$ cat config.mk
export PLATFORM = asap7
export DESIGN_NAME = reg_writeback
export DESIGN_NICKNAME = d
export VERILOG_FILES = /design/src/rtl/reg_writeback.sv
export SDC_FILE = /design/constraint.sdc
export NUM_CORES = 1
export LEC_CHECK = 0
export BUFFER_PORTS_ARGS = -buffer_cell BUFx2_ASAP7_75t_R
export CAP_MARGIN = 20
export CORE_AREA = 1.5 1.5 9.9 10.1
export CORNER = WC
export DETAILED_ROUTE_END_ITERATION = 16
export DIE_AREA = 0 0 11.4 11.6
export PLACE_DENSITY = 0.8
export SYNTH_ARGS = -nofsm -noshare
export SYNTH_HDL_FRONTEND = slang
export SYNTH_SLANG_ARGS = --single-unit
$ cat constraint.sdc
# times in ps, capacitances in fF
create_clock -name clk -period 380 [get_ports clk]
set_input_delay 0 -clock clk [delete_from_list [all_inputs] [get_ports clk]]
set_output_delay 0 -clock clk [all_outputs]
set_load 1 [all_outputs]
$ cat src/rtl/reg_writeback.sv
// Write-back buffer for the 4-entry register group.
// Queues execute results in order and drains one write per cycle.
module reg_writeback #(
  parameter int DWIDTH = 16,
  parameter int DEPTH  = 2
) (
  input  logic              clk,
  input  logic              rst_n,
  input  logic              wb_valid,
  output logic              wb_ready,
  input  logic [1:0]        wb_rd,
  input  logic [DWIDTH-1:0] wb_data,
  input  logic              wr_hold,
  output logic [3:0]        reg_en,
  output logic [DWIDTH-1:0] d_out,
  output logic [3:0]        pend,
  output logic              idle
);

  localparam int PW = (DEPTH > 1) ? $clog2(DEPTH) : 1;
  localparam int CW = PW + 1;

  logic [1:0]        rd_q   [DEPTH];
  logic [DWIDTH-1:0] data_q [DEPTH];

  logic [PW-1:0] wr_ptr;
  logic [PW-1:0] rd_ptr;
  logic [CW-1:0] count;
  logic          push;
  logic          pop;

  function automatic logic [3:0] onehot(input logic [1:0] idx);
    return 4'b0001 << idx;
  endfunction

  assign wb_ready = (count < CW'(DEPTH));
  assign push     = wb_valid && wb_ready;
  assign pop      = (count != '0) && !wr_hold;

  // Storage carries no reset; validity comes from count alone.
  always_ff @(posedge clk) begin
    if (push) begin
      rd_q[wr_ptr]   <= wb_rd;
      data_q[wr_ptr] <= wb_data;
    end
  end

  always_ff @(posedge clk or negedge rst_n) begin
    if (!rst_n) begin
      wr_ptr <= '0;
      rd_ptr <= '0;
      count  <= '0;
    end else begin
      if (push) wr_ptr <= wr_ptr + 1'b1;
      if (pop)  rd_ptr <= rd_ptr + 1'b1;
      unique case ({push, pop})
        2'b10:   count <= count + 1'b1;
        2'b01:   count <= count - 1'b1;
        default: count <= count;
      endcase
    end
  end

  always_ff @(posedge clk or negedge rst_n) begin
    if (!rst_n) begin
      reg_en <= '0;
      d_out  <= '0;
    end else if (pop) begin
      reg_en <= onehot(rd_q[rd_ptr]);
      d_out  <= data_q[rd_ptr];
    end else begin
      reg_en <= '0;
    end
  end

  // Walk valid entries from the head; the in-flight write also counts.
  always_comb begin
    pend = reg_en;
    for (int j = 0; j < DEPTH; j++) begin
      if (CW'(j) < count)
        pend = pend | onehot(rd_q[rd_ptr + PW'(j)]);
    end
  end

  assign idle = (count == '0) && (reg_en == 4'b0000);

endmodule

# After elaboration in Yosys (flattened, before gate mapping)
# Memory sizes are Yosys's and may differ from the RTL's. A register that Yosys moved wholly into a read port is not among the register bits.
# Index checks and enable logic that the tools add are counted.
dict set report word_totals {
  n_memories 2
  ff_bits 8
  output_inout_bits 26
  ramBits 36
  in_bits 22
  word_cells 34
}
# memory words width read_ports rd_clocked_by_memory_dff wr line_no
set mem_list {}
lappend mem_list {data_q 2 16 1 1 1 24} ;# logic [DWIDTH-1:0] data_q [DEPTH];
lappend mem_list {rd_q 2 2 2 0 1 23} ;# logic [1:0] rd_q [DEPTH];
dict set report op_classes {
  reduce_logical 9
  add_sub_neg 4
  eq_ne 2
  n_lt_le_gt_ge 3
  bitwise 2
  shifts 2
  mux 6
}
# operator count
set ops {}
lappend ops {{4-bit 2-to-1 mux} 3}
lappend ops {{4-bit OR} 2}
lappend ops {{1-bit by 2-bit left shift with 4-bit output, first input constant} 2}
lappend ops {{4-bit zero test} 1}
lappend ops {{1-bit by 2-bit less-than comparator with 1-bit output, first input constant} 2}
lappend ops {{2-bit one-hot mux with 2 select lines} 1}
lappend ops {{2-bit nonzero test} 2}
lappend ops {{1-bit logical AND} 3}
lappend ops {{1-bit adder, second input constant} 2}
lappend ops {{2-bit by 1-bit adder with 2-bit output, second input constant} 1}
lappend ops {{2-bit by 1-bit == test with 1-bit output, second input constant} 1}
lappend ops {{2-bit == test, second input constant} 1}
lappend ops {{1-bit zero test} 2}
lappend ops {{2-bit zero test} 1}
lappend ops {{2-bit less-than comparator, second input constant} 1}
lappend ops {{1-bit 2-to-1 mux} 2}
lappend ops {{2-bit by 1-bit subtractor with 2-bit output, second input constant} 1}

# Longest topological paths before layout
# Gate-level depths: netlist of run 1.
# An unclocked memory read counts as a cell.
dict set report depth {
  ltp_word 6
  depth_mapped 5
  mapped_depth_nobuf 4
}

# Worst setup path before layout of run 1
# OpenSTA, ideal clock, no wires.
dict set report synth_timing {
  path_type {register -> register}
  startpoint {register count[1]}
  endpoint {memory data_q[1][14]}
  path_slack_ps 53.7
  t_arrival_ps 298.0
  required_ps 351.7
  setup_ps 28.3
  path_stages_with_launch 5
  cell_sequence {DFFASRHQNx1 -> AND2x2 -> NAND2x2 -> BUFx2 -> OA21x2}
}
dict set report synth_between {
  elab_chain_cells 4
}
# item line_no
set synth_lines {}
lappend synth_lines {{from (decl)} 28} ;# logic [CW-1:0] count;
lappend synth_lines {{from (signal assigned)} 57} ;# 2'b10: count <= count + 1'b1;
lappend synth_lines {{from (signal assigned)} 58} ;# 2'b01: count <= count - 1'b1;
lappend synth_lines {{from (signal assigned)} 59} ;# default: count <= count;
lappend synth_lines {{2-bit less-than comparator} 36} ;# assign wb_ready = (count < CW'(DEPTH));
lappend synth_lines {{1-bit logical AND} 37} ;# assign push = wb_valid && wb_ready;
lappend synth_lines {{1-bit 2-to-1 mux} 42} ;# if (push) begin
lappend synth_lines {{1-bit 2-to-1 mux (not written as such)} 44} ;# data_q[wr_ptr] <= wb_data;
lappend synth_lines {{to (decl)} 24}
# Every way passes these cells.

# Final worst setup path of run 1
dict set report layout_timing {
  startpoint {register rd_ptr}
  endpoint {output port pend[1]}
}
dict set report layout_between {
  elab_chain_cells 6
  elab_cells_between_ends 8
  cone_classes {add/sub: 1; shift: 2; mux: 2; bitwise: 2; memory: 1}
}
# item line_no
set layout_lines {}
lappend layout_lines {{from (decl)} 27} ;# logic [PW-1:0] rd_ptr;
lappend layout_lines {{from (signal assigned)} 55} ;# if (pop) rd_ptr <= rd_ptr + 1'b1;
lappend layout_lines {{memory read 2 x 2 bit *} --}
lappend layout_lines {{1-bit by 2-bit left shift with 4-bit output} 33} ;# return 4'b0001 << idx;
lappend layout_lines {{4-bit OR} 81} ;# pend = pend | onehot(rd_q[rd_ptr + PW'(j)]);
lappend layout_lines {{4-bit 2-to-1 mux} 80} ;# if (CW'(j) < count)
lappend layout_lines {{4-bit OR} 81}
lappend layout_lines {{4-bit 2-to-1 mux *} 80}
lappend layout_lines {{to (decl)} 16} ;# output logic [3:0] pend,
# Every way passes the cells marked *; elsewhere a longest branch is shown, timed or not.

==> metrics.md, run 1 <==
| Metric | Value |
|---|---|
| Vias in the first global route | `2859` |
| Warnings, synthesis | `1` |
| Total GRT Usage | `7.172%` |
| Pre-CTS setup slack | `26.98 ps` |
| Final wirelength | `757 µm` |
| Core Box Area | `70.06 µm²` |
| Worst setup EP type | `output port` |
| Initial DRT Pass Iterations | `4` |
| Slew margin rel. | `45.33%` |
| Seq/Total Area, Yosys | `between 50 and 60%` |
| Share of cells above drive strength 1 | `39.18%` |
| Number of I/O port buffers | `47` |
| DRC viols | `0` |
| Top-count cell post-synth | `AO21x1` |
| Clock sink count | `60` |
| Leak | `536.4 nW` |
| CTS Buf Count | `9` |
| Fin area | `51.50 µm²` |
| Die H | `11.60 µm` |
| Maximum VDD drop | `approximately 4.5 mV` |
| Required time worst endpoint | `380 ps` |
| Detailed placement HPWL | `about 500 µm` |
| Total number of vias | `3024` |
| Placed Cells | `411` |
| CP max stage cell | `DFFASRHQNx1` |
| Setup ws final | `-19.89 ps` |
| First DRT Iteration DRCs | `between 60 and 70` |
| Status | `complete, but fails checks` |
| HP Class | `input port to register` |
| Vias per cell | `6.036` |
| Clock Latency Late Sink | `92 ps` |
| Starting Density | `55.84%` |
| Max Cap Viol | `0` |
| Die extent in x | `11.40 µm` |
| Reg2Reg Setup Slack | `approximately 20 ps` |
| Setup CP Type | `register to output port` |
| RSZ-0062 raised after global routing | `yes` |
| Cell variety after synth | `26` |
| Ys async rst share | `40.00%` |
| Fillers | `365` |
| Cell row count | `31` |
| Routed Antenna Nets | `0` |
| Failing checks | `negative setup slack` |
| Crit-path cells | `BUFx3 -> AND2x4 -> AO21x1 -> AO21x1 -> OAI21x1 -> BUFx3` |
| Synth area leaders | `DFFHQNx1, DFFASRHQNx1, AO21x1` |
| Crit share post-route | `105.2%` |
| Post-Synthesis Cells | `287` |
| Slew @ Worst Pin | `between 150 and 200 ps` |
| First-pass GRT wire length | `1.250 mm` |
| Area Growth Syn to Fin | `31.64%` |
| Syn avg cell area | `between 0.1 and 0.15 µm²` |
| Pwr per Cell Area | `roughly 16000 nW/µm²` |
| Critical path fanouts, max | `3` |
| Seq cells post-synth | `60` |
| Synth cell count leaders | `AO21x1, INVx1, DFFHQNx1` |
| Clock Skew | `approximately 9.5 ps` |
| Setup TNS | `-64.04 ps` |
| Reg area | `just under 20 µm²` |
| Power Total | `0.8127 mW` |
| Antenna Cells | `0` |
| Multi-input logic area | `15.53 µm²` |
| # setup viols final | `4` |
| I/O pin count | `48` |
| Clock buffer depth | `2` |
| WL/cell | `between 1.5 and 2 µm` |
| Worst path arrival time | `400 ps` |
| Largest area contributor in the netlist | `DFFHQNx1` |
| Die footprint | `132.2 µm²` |
| Placed Area | `44.25 µm²` |
| Clk root buf | `BUFx2` |
| R2R depth | `4` |
| WHS Path Cells | `5` |
| Ys flop type | `DFFHQNx1` |
| Final #Nets | `456` |
| Final weighted congestion of routability-driven global placement | `0.5478` |
| CTS tree | `built` |
| CP peak stage delay | `108 ps` |
| Pin count of the biggest net entering global routing | `34` |
| Synth top area share | `26.84%` |
| GRT overflow | `0` |
| H-Tree Depth | `3` |
| Max Clock Freq | `approximately 2.5 GHz` |
| Final hold vios | `0` |
| Synth Cell Area | `39.12 µm²` |
| Final min period | `roughly 400 ps` |
| Final Max Slew Viols | `0` |
| Worst Setup Start Kind | `register` |
| Post-Layout Cell Count | `501` |
| Worst-path clk slew | `between 40 and 50 ps` |
-- state kept, by name, summed over array words and instances, names as in the netlist --
signal and flops:
count 2, d_out 16, data_q 32, rd_ptr 1
rd_q 4, reg_en 4, wr_ptr 1
-- path summary, 6_finish.rpt --
kind                              start            to
setup / recovery                 rd_ptr       pend[1]
hold / removal               wb_data[6]  data_q[1][6]
setup reg to reg               count[1]     reg_en[1]
hold reg to reg            data_q[1][3]  data_q[1][3]
max in group asynchronous         rst_n     d_out[10]
min in group asynchronous         rst_n      d_out[6]
-- critical path, delay by kind of cell (launching register included) --
kind	cells	cell delay, ps
flip-flops	1	108
AND/OR/NAND/NOR	1	31
AO/OA/AOI/OAI	3	100
buffers and inverters	2	71
-- cell type report --
type | count | area share, %
clock inverter | 2 | 0.2831
tap | 62 | 3.511
inverter | 46 | 3.992
timing repair buffer | 130 | 19.03
sequential | 60 | 38.05
multi-input combinational | 163 | 30.15
clock buffer | 14 | 2.945
tie | 24 | 2.039
-- per-stage QoR --
step / hold WS [ps] / utilization [%]
after floorplan: -28.25 / -
after global placement: 34.33 / 63.16
after detailed placement: 34.27 / 63.16
after CTS: 2.097 / 73.03
after global routing: 0.08690 / 73.51
final: 4.925 / 73.51
-- cells in the final DEF (no fill, tap or decap), drive strengths merged, types with 16 or more instances in the layout --
master	netlist	routed
NOR2	18	18
NAND2	18	18
OA211	16	16
INV	46	48
TIEHI	1	24
AO21	57	57
DFFHQN	36	36
AND3	27	27
DFFASRHQN	24	24
BUF	17	144
-- metal layers --
metal	vias up	part of all wire, %	global-route usage [%]	wire [µm]
M7	-	0	0	0
M6	0	0	0	0
M5	0	4.6	2.900	35
M4	39	10	2.645	78
M3	186	49	14.88	370
M2	1581	36	14.53	273
M1	1218	-	-	-
-- where the power goes --
group          internal, mW  switching (mW)  total [mW]  leakage, nW
logic                 0.212           0.186       0.398          346
registers             0.268          0.0409       0.309          163
clock network        0.0549          0.0513       0.106         27.6
total                 0.534           0.278       0.813          536
-- cell families (layout without fill, tap and decap cells) --
group	after synthesis	after routing	synth area share, %
buf+inv	63	192	10.10
other cells	1	24	0.1118
simple gates	76	76	17.63
xor+xnor	3	3	1.230
flops	60	60	50.09
compound gates	84	84	20.83
-- what timing repair did --
| action | in CTS | in global routing |
|---|---|---|
| pin swaps | 2 | 0 |
| setup endpoints to repair | 5 | 9 |
| hold buffers | 66 | 3 |
| hold endpoints to repair | 63 | 3 |
| setup buffers | 4 | 1 |
| gates resized for setup | 7 | 3 |
Note: power is estimated with default switching activity, not from simulation.
==> run 2: changes to the inputs <==
Settings changed: CELL_PAD_IN_SITES_DETAIL_PLACEMENT set to 0, CELL_PAD_IN_SITES_GLOBAL_PLACEMENT set to 1, CORE_AREA 1.5 1.5 9.9 10.1 to 0.8 0.8 10.3 10.5, DIE_AREA 0 0 11.4 11.6 to 0 0 11.1 11.3, PLACE_DENSITY 0.8 to not set, PLACE_DENSITY_LB_ADDON set to 0.1.
==> metrics.md, run 2 (synthesized netlist as in run 1, its figures left out) <==
| Metric | Value |
|---|---|
| Maximum VDD drop | `4.015 mV (was 4.528 mV)` |
| CP max stage cell | `DFFASRHQNx1 (unchanged)` |
| Power Total | `0.8231 mW (was 0.8127 mW)` |
| Largest delay share family, worst path | `flip-flops (unchanged)` |
| CP Depth | `5 (was 6)` |
| Most frequent cells in the layout | `BUFx2, AO21x1, INVx1, DFFHQNx1, AND3x1 (unchanged)` |
| Status | `complete, but fails checks (unchanged)` |
| Reg2Reg Setup Slack | `0.7 ps (was 20 ps)` |
| RSZ-0062 raised after global routing | `yes (unchanged)` |
| Crit-path cells | `BUFx3 -> OR4x1 -> AND3x1 -> OAI21x1 -> BUFx3 (was BUFx3 -> AND2x4 -> AO21x1 -> AO21x1 -> OAI21x1 -> BUFx3)` |
| Max Clock Freq | `2.540 GHz (was 2.501 GHz)` |
| Worst hold margin | `4.848 ps (was 4.925 ps)` |
| Part of the power in registers | `37.4% (was 38.0%)` |
| Comb pwr share | `47.4% (was 49.0%)` |
| Area Growth Syn to Fin | `33.06% (was 31.64%)` |
| Core Box Area | `89.30 µm² (was 70.06 µm²)` |
| Detailed placement HPWL | `482.8 µm (was 497.8 µm)` |
| Final hold vios | `0 (unchanged)` |
| Top cell by count, worst path | `BUFx3` |
| DRC viols | `0 (unchanged)` |
| Vias per cell | `5.792 (was 6.036)` |
| Starting Density | `43.80% (was 55.84%)` |
| Die footprint | `125.4 µm² (was 132.2 µm²)` |
| Leak | `544.4 nW (was 536.4 nW)` |
| Slew margin rel. | `45.77% (was 45.33%)` |
| HP Class | `input port to register (unchanged)` |
| Post-Layout Cell Count | `509 (was 501)` |
| # setup viols final | `4 (unchanged)` |
| Cell row count | `35 (was 31)` |
| Most flops, register | `data_q (unchanged)` |
| Total GRT Usage | `7.921% (was 7.172%)` |
| Worst-path clk slew | `49 ps (was 50 ps)` |
| Worst setup path endpoint | `pend[2] (was pend[1])` |
| CTS Buf Count | `9 (unchanged)` |
| Final wirelength | `758 µm (was 757 µm)` |
| Die extent in x | `11.10 µm (was 11.40 µm)` |
| Biggest regs | `data_q x32, d_out x16 (unchanged)` |
| Worst reg2reg path startpoint | `rd_ptr (was count[1])` |
| Worst Path Buf+Inv | `2 (unchanged)` |
| Clock Skew | `9.016 ps (was 9.515 ps)` |
| Placed Cells | `418 (was 411)` |
| Worst Setup Start Kind | `register (unchanged)` |
| Antenna Cells | `0 (unchanged)` |
| Final min period | `393.8 ps (was 399.9 ps)` |
| WL/cell | `1.489 µm (was 1.511 µm)` |
| Setup TNS | `-43.18 ps (was -64.04 ps)` |
| Setup CP Type | `register to output port (unchanged)` |
| Share of cells above drive strength 1 | `39.18% (unchanged)` |
| Required time worst endpoint | `380 ps (about the same)` |
| I/O pin count | `48 (unchanged)` |
| Worst path arrival time | `394 ps (was 400 ps)` |
| Routed Antenna Nets | `0 (unchanged)` |
| R2R depth | `5 (was 4)` |
| Clock Latency Late Sink | `94 ps (was 92 ps)` |
| Switching Share | `33.37% (was 34.19%)` |
| Setup ws final | `-13.76 ps (was -19.89 ps)` |
| CTS tree | `built (unchanged)` |
| Final #Nets | `456 (unchanged)` |
| Worst setup EP type | `output port (unchanged)` |
| Commonest non-fill, non-tap cell in the layout | `BUFx2 (unchanged)` |
| Clk root buf | `BUFx2 (unchanged)` |
| P_int | `0.5479 mW (was 0.5343 mW)` |
| Crit share post-route | `103.6% (was 105.2%)` |
| Max Cap Viol | `0 (unchanged)` |
| Max reg flops | `32 (unchanged)` |
| First-pass GRT wire length | `1.260 mm (was 1.250 mm)` |
| Worst r2r dst | `d_out[11] (was reg_en[1])` |
| Slew @ Worst Pin | `173.5 ps (was 175.0 ps)` |
| Clock sink count | `60 (unchanged)` |
| Net Sw Power | `0.2747 mW (was 0.2779 mW)` |
| Final weighted congestion of routability-driven global placement | `0.5396 (was 0.5478)` |
| Pin count of the biggest net entering global routing | `37 (was 34)` |
| Failing checks | `negative setup slack (unchanged)` |
| Setup crit start | `rd_ptr (unchanged)` |
| GRT overflow | `0 (unchanged)` |
| Number of I/O port buffers | `47 (unchanged)` |
| Vias in the first global route | `2847 (was 2859)` |
| Clock buffer depth | `2 (unchanged)` |
| Pwr per Cell Area | `15810 nW/µm² (was 15780 nW/µm²)` |
| Clock share of power | `15.3% (was 13.1%)` |
| CP peak stage delay | `122 ps (was 108 ps)` |
| First DRT Iteration DRCs | `60 (was 69)` |
| Initial DRT Pass Iterations | `4 (unchanged)` |
| H-Tree Depth | `3 (unchanged)` |
| Critical path fanouts, max | `5 (was 3)` |
| Final Max Slew Viols | `0 (unchanged)` |
| Die H | `11.30 µm (was 11.60 µm)` |
| Total number of vias | `2948 (was 3024)` |
==> run 2: cell count changes in the layout (fill, tap and decap cells not counted) <==
| cell | before | now |
|---|---|---|
| BUFx8 | 1 | 0 |
| BUFx3 | 6 | 7 |
| BUFx4f | 0 | 1 |
| INVx2 | 1 | 2 |
| INVx3 | 3 | 1 |
| BUFx6f | 2 | 3 |
| BUFx5 | 2 | 0 |
| BUFx24 | 0 | 1 |
| BUFx4 | 0 | 1 |
| BUFx2 | 130 | 129 |
==> run 2: worst min path at each step <==
stage,startpoint,endpoint,slack (ps),depth (start not counted)
final,wb_rd[1],rd_q[1][1],5,5
after global routing,wb_data[6],data_q[1][6],0.7,5
after CTS,wb_data[12],data_q[1][12],0.9,5
after detailed placement,rst_n,d_out[0],40,1
after global placement,rst_n,d_out[0],39,1
after floorplan,rst_n,count[0],-28,0
==> run 2: power by group through the flow <==
stage / Clock (mW) / Combinational, mW / Sequential [mW]
final: 0.126 / 0.390 / 0.308
after global routing: 0.131 / 0.415 / 0.312
after CTS: 0.126 / 0.389 / 0.308
after detailed placement: 0 / 0.341 / 0.317
after global placement: 0 / 0.339 / 0.316
after floorplan: 0 / 0.285 / 0.314
==> run 2: routing by layer <==
metal / up-vias / track usage (%) / wire length (µm)
M5: 0 / 3.024 / 25
M4: 37 / 2.099 / 50
M7: - / 0 / 0
M6: 0 / 0 / 0
M2: 1568 / 18.40 / 326
M3: 125 / 15.34 / 356
M1: 1218 / - / -
==> run 2: area by class of cell <==
class / count / area, µm²
Clock buffer: 15 / 1.895
Clock inverter: 1 / 0.07290
Fill cell: 534 / 37.25
Inverter: 46 / 2.041
Multi-Input combinational cell: 163 / 15.53
Sequential cell: 60 / 19.60
Tap cell: 70 / 2.041
Tie cell: 24 / 1.050
Timing Repair Buffer: 130 / 9.827
==> run 2: worst reg2reg max path: stages (launching register included) <==
cell         delay [ps]
DFFASRHQNx1         122
BUFx3                48
BUFx4                76
NAND2x1              43
OA211x2              43
AO21x1               25
==> run 2: per-stage QoR <==
step	setup WS [ps]	util, %	area [µm²]
4_1_cts	-17.36	57.70	51.53
3_3_place_gp	24.07	49.75	44.43
6_report	-13.76	58.29	52.05
2_1_floorplan	53.69	-	40.12
5_1_grt	-32.47	58.29	52.05
3_5_place_dp	21.39	49.75	44.43
==> run 2: repair_timing <==
action                                 CTS  global route
endpoints found under the hold margin   67             6
setup buffers                            4             0
hold buffers                            65             6
setup endpoints to repair                5            21
gates cloned                             0             0
pin swaps                                1             2
gates resized for setup                  6             3
